===== config.mk =====
export PLATFORM = asap7
export DESIGN_NAME = ins_mem_loader_flat
export DESIGN_NICKNAME = d
export VERILOG_FILES = /design/src/rtl/ins_mem_loader_if.sv /design/src/rtl/ins_mem_loader.sv /design/src/flat_wrapper.sv
export SDC_FILE = /design/constraint.sdc
export NUM_CORES = 1
export LEC_CHECK = 0
export BUFFER_PORTS_ARGS = -buffer_cell BUFx2_ASAP7_75t_R
export CAP_MARGIN = 20
export CORE_ASPECT_RATIO = 0.7
export CORE_MARGIN = 1
export CORE_UTILIZATION = 60
export CORNER = TC
export CTS_CLUSTER_DIAMETER = 15
export DETAILED_ROUTE_END_ITERATION = 8
export GPL_ROUTABILITY_DRIVEN = 0
export PLACE_DENSITY = 0.9
export SLEW_MARGIN = 20
export SYNTH_ARGS = -nofsm -noshare
export SYNTH_HDL_FRONTEND = slang
export SYNTH_SLANG_ARGS = --single-unit
export TNS_END_PERCENT = 1

===== constraint.sdc =====
# times in ps, capacitances in fF
create_clock -name tb_clk -period 1560 [get_ports tb_clk]
set_input_delay 312 -clock tb_clk [delete_from_list [all_inputs] [get_ports tb_clk]]
set_output_delay 312 -clock tb_clk [all_outputs]
set_load 0.5 [all_outputs]

===== src/rtl/ins_mem_loader_if.sv =====
// Stream and BRAM port-B bundle for the instruction-memory preload engine.
// The master side belongs to the loader: it consumes the stream and drives the BRAM.
interface ins_mem_loader_if #(
  parameter int ADDR_W = 32
);
  logic [31:0]       s_data;
  logic              s_valid;
  logic              s_ready;
  logic              bram_enb;
  logic [3:0]        bram_web;
  logic [ADDR_W-1:0] bram_addrb;
  logic [31:0]       bram_dinb;
  logic [31:0]       bram_doutb;
  logic              bram_busy;

  modport master (
    input  s_data, s_valid, bram_doutb, bram_busy,
    output s_ready, bram_enb, bram_web, bram_addrb, bram_dinb
  );

  modport slave (
    output s_data, s_valid, bram_doutb, bram_busy,
    input  s_ready, bram_enb, bram_web, bram_addrb, bram_dinb
  );
endinterface


===== src/rtl/ins_mem_loader.sv =====
// Preloads a word stream into instruction BRAM port B, then reads the region back
// and compares additive checksums; core_hold keeps the core stopped until verified.
module ins_mem_loader #(
  parameter int CNT_W  = 16,
  parameter int ADDR_W = 32
) (
  input  logic              tb_clk,
  input  logic              rstb,
  input  logic              start,
  input  logic [ADDR_W-1:0] base_addr,
  input  logic [CNT_W-1:0]  word_count,
  ins_mem_loader_if.master  bus,
  output logic              load_done,
  output logic              load_error,
  output logic [CNT_W-1:0]  words_written,
  output logic [31:0]       checksum,
  output logic              core_hold
);

  typedef enum logic [2:0] {IDLE, LOAD, VERIFY, CHECK, DONE, ERROR} state_t;

  state_t            state_q, state_d;
  logic [ADDR_W-1:0] base_q, base_d;
  logic [CNT_W-1:0]  count_q, count_d;
  logic [CNT_W-1:0]  wr_cnt_q, wr_cnt_d;
  logic [CNT_W-1:0]  rd_idx_q, rd_idx_d;
  logic [CNT_W-1:0]  rd_cnt_q, rd_cnt_d;
  logic              rd_vld_q, rd_vld_d;
  logic [31:0]       rd_sum_q, rd_sum_d;
  logic [31:0]       wr_sum_q, wr_sum_d;
  logic              enb_q, enb_d;
  logic [3:0]        web_q, web_d;
  logic [ADDR_W-1:0] addr_q, addr_d;
  logic [31:0]       din_q, din_d;
  logic              done_q, done_d;
  logic              err_q, err_d;
  logic              hold_q, hold_d;
  logic              s_ready_c;

  function automatic logic [ADDR_W-1:0] word_addr(input logic [ADDR_W-1:0] base,
                                                  input logic [CNT_W-1:0]  idx);
    return base + (ADDR_W'(idx) << 2);
  endfunction

  // NOTE: every always_comb target gets a default first so no path can infer a latch.
  always_comb begin
    state_d   = state_q;
    base_d    = base_q;
    count_d   = count_q;
    wr_cnt_d  = wr_cnt_q;
    rd_idx_d  = rd_idx_q;
    rd_cnt_d  = rd_cnt_q;
    rd_sum_d  = rd_sum_q;
    wr_sum_d  = wr_sum_q;
    enb_d     = 1'b0;
    web_d     = 4'h0;
    addr_d    = addr_q;
    din_d     = din_q;
    done_d    = done_q;
    err_d     = err_q;
    hold_d    = hold_q;
    s_ready_c = 1'b0;
    // A read is on the bus this cycle, so its data appears on bram_doutb next cycle.
    rd_vld_d  = enb_q && (web_q == 4'h0);

    unique case (state_q)
      IDLE, DONE, ERROR: begin
        if (state_q == DONE) begin
          done_d = 1'b1;
          hold_d = 1'b0;
        end
        if (state_q == ERROR) begin
          err_d  = 1'b1;
          hold_d = 1'b1;
        end
        if (start) begin
          base_d   = base_addr & ~ADDR_W'(3);
          count_d  = word_count;
          wr_cnt_d = '0;
          rd_idx_d = '0;
          rd_cnt_d = '0;
          rd_sum_d = '0;
          wr_sum_d = '0;
          done_d   = 1'b0;
          err_d    = 1'b0;
          hold_d   = 1'b1;
          state_d  = (word_count == '0) ? DONE : LOAD;
        end
      end

      LOAD: begin
        s_ready_c = !bus.bram_busy && (wr_cnt_q < count_q);
        if (bus.s_valid && s_ready_c) begin
          enb_d    = 1'b1;
          web_d    = 4'hF;
          addr_d   = word_addr(base_q, wr_cnt_q);
          din_d    = bus.s_data;
          wr_sum_d = wr_sum_q + bus.s_data;
          wr_cnt_d = wr_cnt_q + 1'b1;
          if (wr_cnt_d == count_q) state_d = VERIFY;
        end
      end

      VERIFY: begin
        if (!bus.bram_busy && (rd_idx_q < count_q)) begin
          enb_d    = 1'b1;
          addr_d   = word_addr(base_q, rd_idx_q);
          rd_idx_d = rd_idx_q + 1'b1;
        end
        if (rd_vld_q) begin
          rd_sum_d = rd_sum_q + bus.bram_doutb;
          rd_cnt_d = rd_cnt_q + 1'b1;
          if (rd_cnt_d == count_q) state_d = CHECK;
        end
      end

      CHECK: begin
        state_d = (rd_sum_q == wr_sum_q) ? DONE : ERROR;
      end

      default: state_d = IDLE;
    endcase
  end

  // NOTE: sequential state uses non-blocking assignments so every register samples pre-edge values.
  always_ff @(posedge tb_clk) begin
    if (rstb) begin
      state_q  <= IDLE;
      base_q   <= '0;
      count_q  <= '0;
      wr_cnt_q <= '0;
      rd_idx_q <= '0;
      rd_cnt_q <= '0;
      rd_vld_q <= 1'b0;
      rd_sum_q <= '0;
      wr_sum_q <= '0;
      enb_q    <= 1'b0;
      web_q    <= 4'h0;
      addr_q   <= '0;
      din_q    <= '0;
      done_q   <= 1'b0;
      err_q    <= 1'b0;
      hold_q   <= 1'b1;
    end else begin
      state_q  <= state_d;
      base_q   <= base_d;
      count_q  <= count_d;
      wr_cnt_q <= wr_cnt_d;
      rd_idx_q <= rd_idx_d;
      rd_cnt_q <= rd_cnt_d;
      rd_vld_q <= rd_vld_d;
      rd_sum_q <= rd_sum_d;
      wr_sum_q <= wr_sum_d;
      enb_q    <= enb_d;
      web_q    <= web_d;
      addr_q   <= addr_d;
      din_q    <= din_d;
      done_q   <= done_d;
      err_q    <= err_d;
      hold_q   <= hold_d;
    end
  end

  assign bus.s_ready    = s_ready_c;
  assign bus.bram_enb   = enb_q;
  assign bus.bram_web   = web_q;
  assign bus.bram_addrb = addr_q;
  assign bus.bram_dinb  = din_q;
  assign load_done      = done_q;
  assign load_error     = err_q;
  assign words_written  = wr_cnt_q;
  assign checksum       = wr_sum_q;
  assign core_hold      = hold_q;

endmodule


===== src/flat_wrapper.sv =====
// flat-port wrapper written by rule: the top's interface ports become plain ports
module ins_mem_loader_flat 
#(
  parameter int CNT_W  = 16,
  parameter int ADDR_W = 32
)
  (tb_clk, rstb, start, base_addr, word_count, load_done, load_error, words_written, checksum, core_hold, bus_s_data, bus_s_valid, bus_bram_doutb, bus_bram_busy, bus_s_ready, bus_bram_enb, bus_bram_web, bus_bram_addrb, bus_bram_dinb);
  ins_mem_loader_if #(.ADDR_W(ADDR_W)) bus_i ();
  input  logic tb_clk;
  input  logic rstb;
  input  logic start;
  input  logic [ADDR_W-1:0] base_addr;
  input  logic [CNT_W-1:0] word_count;
  output logic load_done;
  output logic load_error;
  output logic [CNT_W-1:0] words_written;
  output logic [31:0] checksum;
  output logic core_hold;
  input wire logic [$bits(bus_i.s_data)-1:0] bus_s_data;
  input wire logic [$bits(bus_i.s_valid)-1:0] bus_s_valid;
  input wire logic [$bits(bus_i.bram_doutb)-1:0] bus_bram_doutb;
  input wire logic [$bits(bus_i.bram_busy)-1:0] bus_bram_busy;
  output wire logic [$bits(bus_i.s_ready)-1:0] bus_s_ready;
  output wire logic [$bits(bus_i.bram_enb)-1:0] bus_bram_enb;
  output wire logic [$bits(bus_i.bram_web)-1:0] bus_bram_web;
  output wire logic [$bits(bus_i.bram_addrb)-1:0] bus_bram_addrb;
  output wire logic [$bits(bus_i.bram_dinb)-1:0] bus_bram_dinb;
  assign bus_i.s_data = bus_s_data;
  assign bus_i.s_valid = bus_s_valid;
  assign bus_i.bram_doutb = bus_bram_doutb;
  assign bus_i.bram_busy = bus_bram_busy;
  assign bus_s_ready = bus_i.s_ready;
  assign bus_bram_enb = bus_i.bram_enb;
  assign bus_bram_web = bus_i.bram_web;
  assign bus_bram_addrb = bus_i.bram_addrb;
  assign bus_bram_dinb = bus_i.bram_dinb;
  ins_mem_loader #(.CNT_W(CNT_W), .ADDR_W(ADDR_W)) u_core (.tb_clk(tb_clk), .rstb(rstb), .start(start), .base_addr(base_addr), .word_count(word_count), .bus(bus_i), .load_done(load_done), .load_error(load_error), .words_written(words_written), .checksum(checksum), .core_hold(core_hold));
endmodule

==> run metrics, run 1 <==
Final setup viols=0; Crit path max-delay family=buffers and inverters; Fin Hold WS=60.82 ps; n_diodes=0; final setup margin=between 800 and 900 ps; setup_tns=0 ps; TritonCTS buffer count=14; WL/cell=2.635 um; worst-margin pin slew=250.6 ps; Yosys reg bits=229; Max stage delay cell, worst path=OA211x2; die area=524.7 um2; CTS Hold Bufs=0; I/O Pins=238; post-CTS sizing=0; DIE HEIGHT=19.47 um; RSZ-0062 raised after global routing=false; post-detail-place hpwl=4881 um; first-pass GRT wire length=~9700 um; Crit path depth=5; Synth top area share=0.2553; # Post-CTS Setup Buffers=0; core area=430.2 um2; IO buf count=~230; HP Class=reg2reg; clock root cell=BUFx8; crit-path most repeated cell=BUFx2; Post-synth ARST share=0; H-tree depth=1; worst setup path category=in2out; mapped cell area=~260 um2; Sink Count=229; fin nets=2430; num rows=between 60 and 70; max incr delay on CP=31 ps; total gr overflow=0; P_leak=roughly 270 nW; DR vias=21160; Max-cap violations=0; Die Wd=26.95 um; final worst path period share=0.4705; DRC viols=0; CP cell instances=BUFx2 > INVx1 > AND4x1 > OA211x2 > BUFx2; Initial Utilization=0.6080; Max Slew Vio Count=0; Max clock buf depth=3; status=complete, no violations; Avg Synthesized Cell Area=between 0.1 and 0.15 um2; Vias per Instance=8.649; drt pass-1 iters=6; DRT antenna net count=0; worst hold path depth=2; share of cells above drive strength 1=0.4366; count leader, synth=DFFHQNx1; Tmin final=734.0 ps; simple-gate share of the synthesized area=0.2561; Critical Path Fanout Max=2; f_max=1362 MHz; worst skew pair latency=86 ps; XOR/XNOR share of the synthesized area=0.1270; Place WS=790.1 ps; critical path arrival=422 ps; Synth area leaders=DFFHQNx1 26%, XNOR2x2 8.4%, OA211x2 6.1%; initial drt markers=534; Buf+Inv Stages, Crit Path=3; Design Power=between 600 and 700 uW; Setup crit end kind=output port; post-synthesis compound-gate area fraction=0.2588; Final Hold Fails=0; Seq/Total Area, Yosys=0.2553; Post-synth top cells=229 x DFFHQNx1, 227 x INVx1, 160 x AO21x1; gr usage total=0.1406; synth unique cells=48; CP Launch Type=primary input; PwrDens=between 2000 and 2500 nW/um2; CTS tree=done; largest family of logic cells by synthesized area=compound AO/OA/AOI/OAI gates; vias in the first global route=18520; Syn Inst Count=2182; largest net degree at the start of global routing=97; Slew headroom=0.2169; routed wire length=6444 um; Yosys top cell by area=DFFHQNx1; top_reg_cell synth=DFFHQNx1; VDD IR max=1.079 mV; Max Clock Skew=10.04 ps; Area Growth Syn to Fin=6.606%; final core utilization=0.6482; cell count of the worst reg-to-reg path=13; Clk pin slew, worst setup/hold paths=17 ps; WP data required=1248 ps; adder-cell share of the synthesized area=0.02492; synth warn=1
-- through the flow --
step,area (um2),std cells
floorplan,261.6,2183
detailed placement,273.1,2420
global placement,272.8,2418
CTS,278.5,2444
global route,278.8,2446
finish,278.8,2446
-- registers in the layout (all words and copies together) (netlist names), 3 cells and up --
signal	cells
u_core.base_q	30
u_core.rd_cnt_q	16
u_core.checksum	32
u_core.rd_sum_q	32
u_core.state_q	3
u_core.bus.bram_dinb	32
u_core.words_written	16
u_core.bus.bram_addrb	30
u_core.count_q	16
u_core.rd_idx_q	16
-- report_power, final --
group / switching (mW) / total [mW] / internal (mW) / leakage (nW)
registers: 0.0328 / 0.247 / 0.214 / 50.6
logic: 0.158 / 0.315 / 0.157 / 215
clock network: 0.0672 / 0.131 / 0.0635 / 7.88
total: 0.258 / 0.693 / 0.435 / 274
-- metal layers --
layer,share of wire,vias up,GRT usage,routed length (um)
M7,0,-,0,0
M6,0,0,0,0
M5,0.036,2,0.02829,232
M4,0.14,220,0.03848,934
M3,0.45,1806,0.2678,2902
M2,0.37,11340,0.3507,2374
M1,-,7784,-,-
-- logic make-up (layout without fill, tap and decap cells) --
logic type,count (synthesis),in the layout
flops,229,229
other cells,1,2
simple gates,731,731
fa+ha+maj,48,48
buf+inv,362,497
compound gates,604,604
xor+xnor,207,207
-- area by class of cell --
type                            count  area, um2
Sequential cell                   229      66.78
Clock buffer                       16      4.491
Multi-Input combinational cell   1590      174.4
Tie cell                            2    0.08748
Fill cell                        2142      151.3
Clock inverter                      8     0.9477
Inverter                          229      10.13
Timing Repair Buffer              244      18.24
Tap cell                          128      3.732
-- worst paths after layout --
| path | from | endpoint | slack [ps] |
|---|---|---|---|
| setup reg to reg | u_core.state_q[2] | u_core.bus.bram_addrb[26] | 845 |
| setup / recovery | bus_bram_busy | bus_s_ready | 826 |
| hold / removal | u_core.bus.bram_enb | u_core.rd_vld_q | 61 |
| hold reg to reg | u_core.bus.bram_enb | u_core.rd_vld_q | 61 |
-- cells in the final DEF, fill, tap and decap left out, drive strengths merged, types with 8 or more instances in the layout --
cell type / synthesis / final
AND2: 132 / 132
AND3: 122 / 122
AND4: 28 / 28
AO21: 160 / 160
AO22: 22 / 22
AO221: 19 / 19
AO32: 13 / 13
AOI21: 38 / 38
AOI211: 10 / 10
AOI22: 8 / 8
BUF: 133 / 260
DFFHQN: 229 / 229
INV: 229 / 236
MAJ: 45 / 45
NAND2: 140 / 140
NAND3: 8 / 8
NOR2: 100 / 100
NOR3: 11 / 11
OA21: 137 / 137
OA211: 137 / 137
OA22: 9 / 9
OAI21: 26 / 26
OR2: 54 / 54
OR3: 78 / 78
OR4: 40 / 40
OR5: 13 / 13
XNOR2: 138 / 138
XOR2: 69 / 69
-- tightest hold or removal path, cell delays in order, from the launching register on --
cell and delay, ps:
DFFHQNx1 48, INVx1 10, AND3x1 16
Power figures use the tool's default switching activity.
==> inputs of run 2 (changes only) <==
==> constraint.sdc (replaced) <==
# times in ps, capacitances in fF
create_clock -name tb_clk -period 730 [get_ports tb_clk]
set_input_delay 146 -clock tb_clk [delete_from_list [all_inputs] [get_ports tb_clk]]
set_output_delay 146 -clock tb_clk [all_outputs]
set_load 0.5 [all_outputs]
==> run metrics, run 2 (synthesis results as in run 1) <==
IO buf count=233 (unchanged); total gr overflow=0 (unchanged); Max Slew Vio Count=0 (unchanged); H-tree depth=1 (unchanged); cell count of the worst reg-to-reg path=11 (-2); WL/cell=2.625 um (-0.37%); vias in the first global route=18560 (+0.20%); share of cells above drive strength 1=0.4380 (+0.001455); Area Growth Syn to Fin=6.795%; Max Clock Skew=9.975 ps (-0.06169 ps); f_max=approximately 1700 MHz; Non-Filler Instances=2452 (+0.25%); RSZ-0062 raised after global routing=false; Buf+Inv Stages, Crit Path=2 (-1); worst r2r src=u_core.words_written[0]; core area=430.2 um2 (unchanged); Final setup viols=0 (unchanged); Vias per Instance=8.656 (about the same); Final Hold Fails=0 (unchanged); Clk pin slew, worst setup/hold paths=17 ps (about the same); # Post-CTS Setup Buffers=0 (unchanged); worst setup path category=reg2reg; I/O Pins=238 (unchanged); Crit path max-delay family=compound AO/OA/AOI/OAI gates; largest net degree at the start of global routing=105 (+8.2%); DRT antenna net count=0 (unchanged); DR vias=21220 (+0.33%); FF-to-FF End=u_core.checksum[18]; routed wire length=6436 um (-0.12%); Tmin final=approximately 580 ps; drt pass-1 iters=4 (-2); worst skew pair latency=86 ps (about the same); Hold Path Origin=u_core.bus.bram_enb; num rows=64 (unchanged); first-pass GRT wire length=9725 um (+0.54%); P_leak=275.0 nW (+0.51%); max incr delay on CP=100 ps (+68 ps); DIE HEIGHT=19.47 um (unchanged); PwrDens=5320 nW/um2 (+110%); worst-margin pin slew=222.8 ps (-27.76 ps); DRC viols=0 (unchanged); post-detail-place hpwl=4898 um (+0.34%); Max stage delay cell, worst path=BUFx3; status=complete, no violations; final worst path period share=0.7907; Worst Hold End=u_core.rd_vld_q; TritonCTS buffer count=14 (unchanged); CP cell instances=OA211x2 > OA22x2 > OA22x2 > OA22x2 > OA211x2 > BUFx3 > NAND2x1 > BUFx3 > NOR2x1 > OA21x2 > OA21x2; critical path arrival=653 ps (+231 ps); CP Launch Type=flip-flop; Slew headroom=0.3037 (+0.08675); HP Class=reg2reg; DP Cell Count=2427 (+0.29%); CTS tree=done; Critical Path Fanout Max=74 (+72); WP data required=806 ps (-442 ps); Max-cap violations=0 (unchanged); worst hold path depth=2 (unchanged); Die Wd=26.95 um (unchanged); most frequent cells in the layout=235 x BUFx2, 229 x DFFHQNx1, 226 x INVx1, 160 x AO21x1, 138 x NAND2x1; setup_tns=0 ps (unchanged); Worst R2R Setup Slack=153 ps (-692 ps); Setup crit end kind=flip-flop; Initial Utilization=0.6080 (unchanged); die area=524.7 um2 (unchanged); most common cell after layout, fill and taps aside=BUFx2; post-CTS sizing=0 (unchanged); CTS Hold Bufs=0 (unchanged); clock root cell=BUFx8; Sink Count=229 (unchanged); fin nets=2437 (+0.29%); crit-path most repeated cell=OA22x2; gr usage total=0.1413 (+0.0006752); VDD IR max=2.923 mV (+170%); initial drt markers=497 (-6.9%); Max clock buf depth=3 (unchanged); n_diodes=0 (unchanged)
==> run 2: changes by cell type in the layout (fill, tap and decap cells not counted), sizes merged <==
| cell | delta |
|---|---|
| BUF | +9 |
| INV | -2 |
| CKINVDC | -1 |
==> run 2: worst min-delay path, delay by kind of cell, from the launching register on <==
| kind | cells | cell delay [ps] |
|---|---|---|
| and+or+nand+nor | 1 | 17 |
| DFF | 1 | 49 |
| buffers and inverters | 1 | 10 |
==> run 2: where the power goes <==
group | leakage (nW) | switching (mW) | internal (mW)
clock network | 8.19 | 0.139 | 0.147
registers | 50.6 | 0.0616 | 0.458
logic | 216 | 0.346 | 0.335
total | 275 | 0.546 | 0.940
==> run 2: how the worst max path moves through the flow <==
stage	from	to	slack [ps]	depth (start not counted)
floorplan	u_core.state_q[0]	u_core.bus.bram_addrb[26]	190	16
global placement	bus_s_data[0]	u_core.checksum[24]	149	14
detailed placement	bus_s_data[0]	u_core.checksum[24]	146	14
CTS	u_core.state_q[1]	u_core.bus.bram_addrb[26]	167	13
global route	u_core.state_q[2]	u_core.bus.bram_addrb[27]	145	13
finish	u_core.words_written[0]	u_core.checksum[18]	153	11
==> run 2: stage by stage <==
stage / setup slack, ps / power (mW) / area, um2 / hold WS (ps) / util
final: 152.8 / 1.486 / 279.3 / 61.64 / 0.6493
after global routing: 144.8 / 1.523 / 279.3 / 64.43 / 0.6493
after CTS: 167.4 / 1.477 / 279.0 / 62.48 / 0.6487
after detailed placement: 146.3 / 1.202 / 273.7 / 61.27 / 0.6362
after global placement: 149.4 / 1.191 / 273.7 / 62.60 / 0.6362
after floorplan: 190.0 / 1.106 / 261.6 / 54.32 / -
==> run 2: metal layers <==
metal	routed length [um]	global-route usage	vias to the layer above
M7	0	0	-
M1	-	-	7798
M2	2358	0.3506	11330
M6	2	0	0
M5	231	0.02875	6
M4	952	0.04476	223
M3	2893	0.2653	1866
==> run 2: area by class of cell <==
| class | instances | area, um2 |
|---|---|---|
| clock buffers | 18 | 4.957 |
| clock inverters | 5 | 0.4228 |
| fillers | 2114 | 150.8 |
| inverters | 229 | 10.13 |
| multi-input cells | 1590 | 174.4 |
| flip-flops and latches | 229 | 66.78 |
| well taps | 128 | 3.732 |
| tie cells | 2 | 0.08748 |
| repair buffers | 251 | 18.79 |
==> inputs of run 3 (changes only) <==
--- a/config.mk
+++ b/config.mk
@@ -5,6 +5,7 @@
 export SDC_FILE = /design/constraint.sdc
 export NUM_CORES = 1
 export LEC_CHECK = 0
+export ABC_AREA = 1
 export BUFFER_PORTS_ARGS = -buffer_cell BUFx2_ASAP7_75t_R
 export CAP_MARGIN = 20
 export CORE_ASPECT_RATIO = 0.7
==> constraint.sdc (replaced) <==
# times in ps, capacitances in fF
create_clock -name tb_clk -period 570 [get_ports tb_clk]
set_input_delay 114 -clock tb_clk [delete_from_list [all_inputs] [get_ports tb_clk]]
set_output_delay 114 -clock tb_clk [all_outputs]
set_load 0.5 [all_outputs]
==> run metrics, run 3 <==
CP Launch Type=flip-flop; post-CTS sizing=0 (unchanged); PwrDens=6206 nW/um2 (+17%); top_reg_cell synth=DFFHQNx1; Max Slew Vio Count=0 (unchanged); Final Hold Fails=0 (unchanged); Seq/Total Area, Yosys=0.2387 (-0.01661); Avg Synthesized Cell Area=0.1134 um2 (-5.4%); WP data required=641 ps (-165 ps); clock root cell=BUFx8; Synth area leaders=DFFHQNx1 24%, AOI21x1 8.9%, NAND2x1 7.2%; Clk pin slew, worst setup/hold paths=17 ps (about the same); Area Growth Syn to Fin=8.146%; setup_tns=0 ps (unchanged); gr usage total=0.1421 (+0.0008883); die area=558.0 um2 (+6.3%); initial drt markers=378 (-24%); Max Clock Skew=9.713 ps (-0.2623 ps); worst setup path category=reg2reg; total gr overflow=0 (unchanged); DR vias=21930 (+3.3%); CTS Hold Bufs=0 (unchanged); n_diodes=0 (unchanged); worst skew pair latency=88 ps (+2 ps); Setup crit end kind=flip-flop; most common cell after layout, fill and taps aside=INVx1; Filler cells=2271 (+7.4%); Max clock buf depth=3 (unchanged); num rows=66 (+3.1%); Synth top area share=0.2387 (-0.01661); DRT antenna net count=0 (unchanged); VDD IR max=3.760 mV (+29%); I/O Pins=238 (unchanged); CTS tree=done; register area=66.78 um2 (unchanged); final worst path period share=0.8563 (+0.06552); Sink Count=229 (unchanged); Initial Utilization=0.6095 (+0.001437); Yosys reg bits=229 (unchanged); Critical Path Fanout Max=36 (-51%); synth unique cells=44 (-8.3%); DRC viols=0 (unchanged); P_leak=295.3 nW (+7.4%); Non-Filler Instances=2827 (+15%); Final setup viols=0 (unchanged); drt pass-1 iters=4 (unchanged); Syn Inst Count=2467 (+13%); IO buf count=233 (unchanged); Tmin final=488.1 ps (-89.17 ps); count leader, synth=INVx1; WL/cell=2.396 um (-8.7%); # Post-CTS Setup Buffers=0 (unchanged); first-pass GRT wire length=10260 um (+5.5%); RSZ-0062 raised after global routing=false; core area=459.0 um2 (+6.7%); HP Class=in2reg; routed wire length=6773 um (+5.2%); H-tree depth=1 (unchanged); DP Cell Count=2802 (+15%); Post-synth top cells=377 x INVx1, 231 x NAND2x1, 229 x DFFHQNx1; Vias per Instance=7.756 (-10%); critical path arrival=559 ps (-94 ps); Yosys top cell by area=DFFHQNx1; Post-synth ARST share=0 (unchanged); Max-cap violations=0 (unchanged); f_max=2049 MHz (+18%); fin nets=2773 (+14%); Fin Hold WS=49.72 ps (-11.93 ps); TritonCTS buffer count=15 (+1); mapped cell area=279.7 um2 (+7.0%); worst-margin pin slew=272.2 ps (+49.34 ps); largest net degree at the start of global routing=89 (-15%); most frequent cells in the layout=375 x INVx1, 233 x BUFx2, 231 x NAND2x1, 229 x DFFHQNx1, 219 x AO21x1; area of the multi-input gates=187.9 um2 (+7.7%); share of cells above drive strength 1=0.3578 (-0.08028); status=complete, no violations; Die Wd=27.81 um (+3.2%); post-detail-place hpwl=5526 um (+13%); synth warn=1 (unchanged); DIE HEIGHT=20.07 um (+3.1%); Slew headroom=0.1495 (-0.1542); vias in the first global route=19770 (+6.6%); Design Power=1.878 mW (+26%)
-- run 3: report_power, final --
part           leakage (nW)  internal (mW)  switching (mW)
clock network          9.51          0.214           0.187
logic                   235          0.348           0.485
registers              50.6          0.580          0.0627
total                   295           1.14           0.735
-- run 3: cells by family after synthesis --
family | synth area share
AO/OA/AOI/OAI | 0.2890
buffers and inverters | 0.08959
flip-flops | 0.2387
XOR/XNOR | 0.1073
other | 0.0001564
AND/OR/NAND/NOR | 0.2678
adder cells (fa/ha/maj) | 0.007349
-- run 3: area by class of cell --
class / instances / share of cell area
multi-input cells: 1758 / 0.6210
flip-flops and latches: 229 / 0.2207
repair buffers: 256 / 0.06323
inverters: 391 / 0.05778
clock buffers: 19 / 0.01827
well taps: 166 / 0.01600
clock inverters: 6 / 0.002747
tie cells: 2 / 0.0002892
-- run 3: worst max-delay path: stages (launching register included) --
cell,delay (ps)
DFFHQNx1,79
INVx3,20
AND3x4,70
AND2x4,42
AOI211x1,23
FAx1,39
INVx1,29
AOI21x1,34
OAI21x1,26
NAND2x1,29
AOI21x1,25
XOR2x1,30
AOI21x1,14
-- run 3: path summary, 6_finish.rpt --
kind,to,slack [ps],from,cells past startpoint
worst min-delay path,u_core.base_q[18],50,base_addr[18],2
worst max-delay path,u_core.bus.bram_addrb[27],82,u_core.state_q[1],12
worst max register to register,u_core.bus.bram_addrb[27],82,u_core.state_q[1],12
worst min register to register,u_core.rd_vld_q,60,u_core.bus.bram_enb,2
-- run 3: per-stage QoR --
| stage | instance area, um2 | utilization | setup WS [ps] |
|---|---|---|---|
| after global placement | 296.2 | 0.6453 | 96.84 |
| after global routing | 302.5 | 0.6591 | 66.65 |
| after CTS | 302.5 | 0.6591 | 87.79 |
| after floorplan | 279.8 | - | 167.1 |
| final | 302.5 | 0.6591 | 81.93 |
| after detailed placement | 296.2 | 0.6453 | 88.65 |
-- run 3: metal layers --
metal | vias to the layer above | wire length [um] | GRT usage
M3 | 1848 | 2833 | 0.2481
M5 | 0 | 295 | 0.03622
M4 | 272 | 1176 | 0.05072
M7 | - | 0 | 0
M6 | 0 | 0 | 0
M2 | 11510 | 2468 | 0.3652
M1 | 8292 | - | -
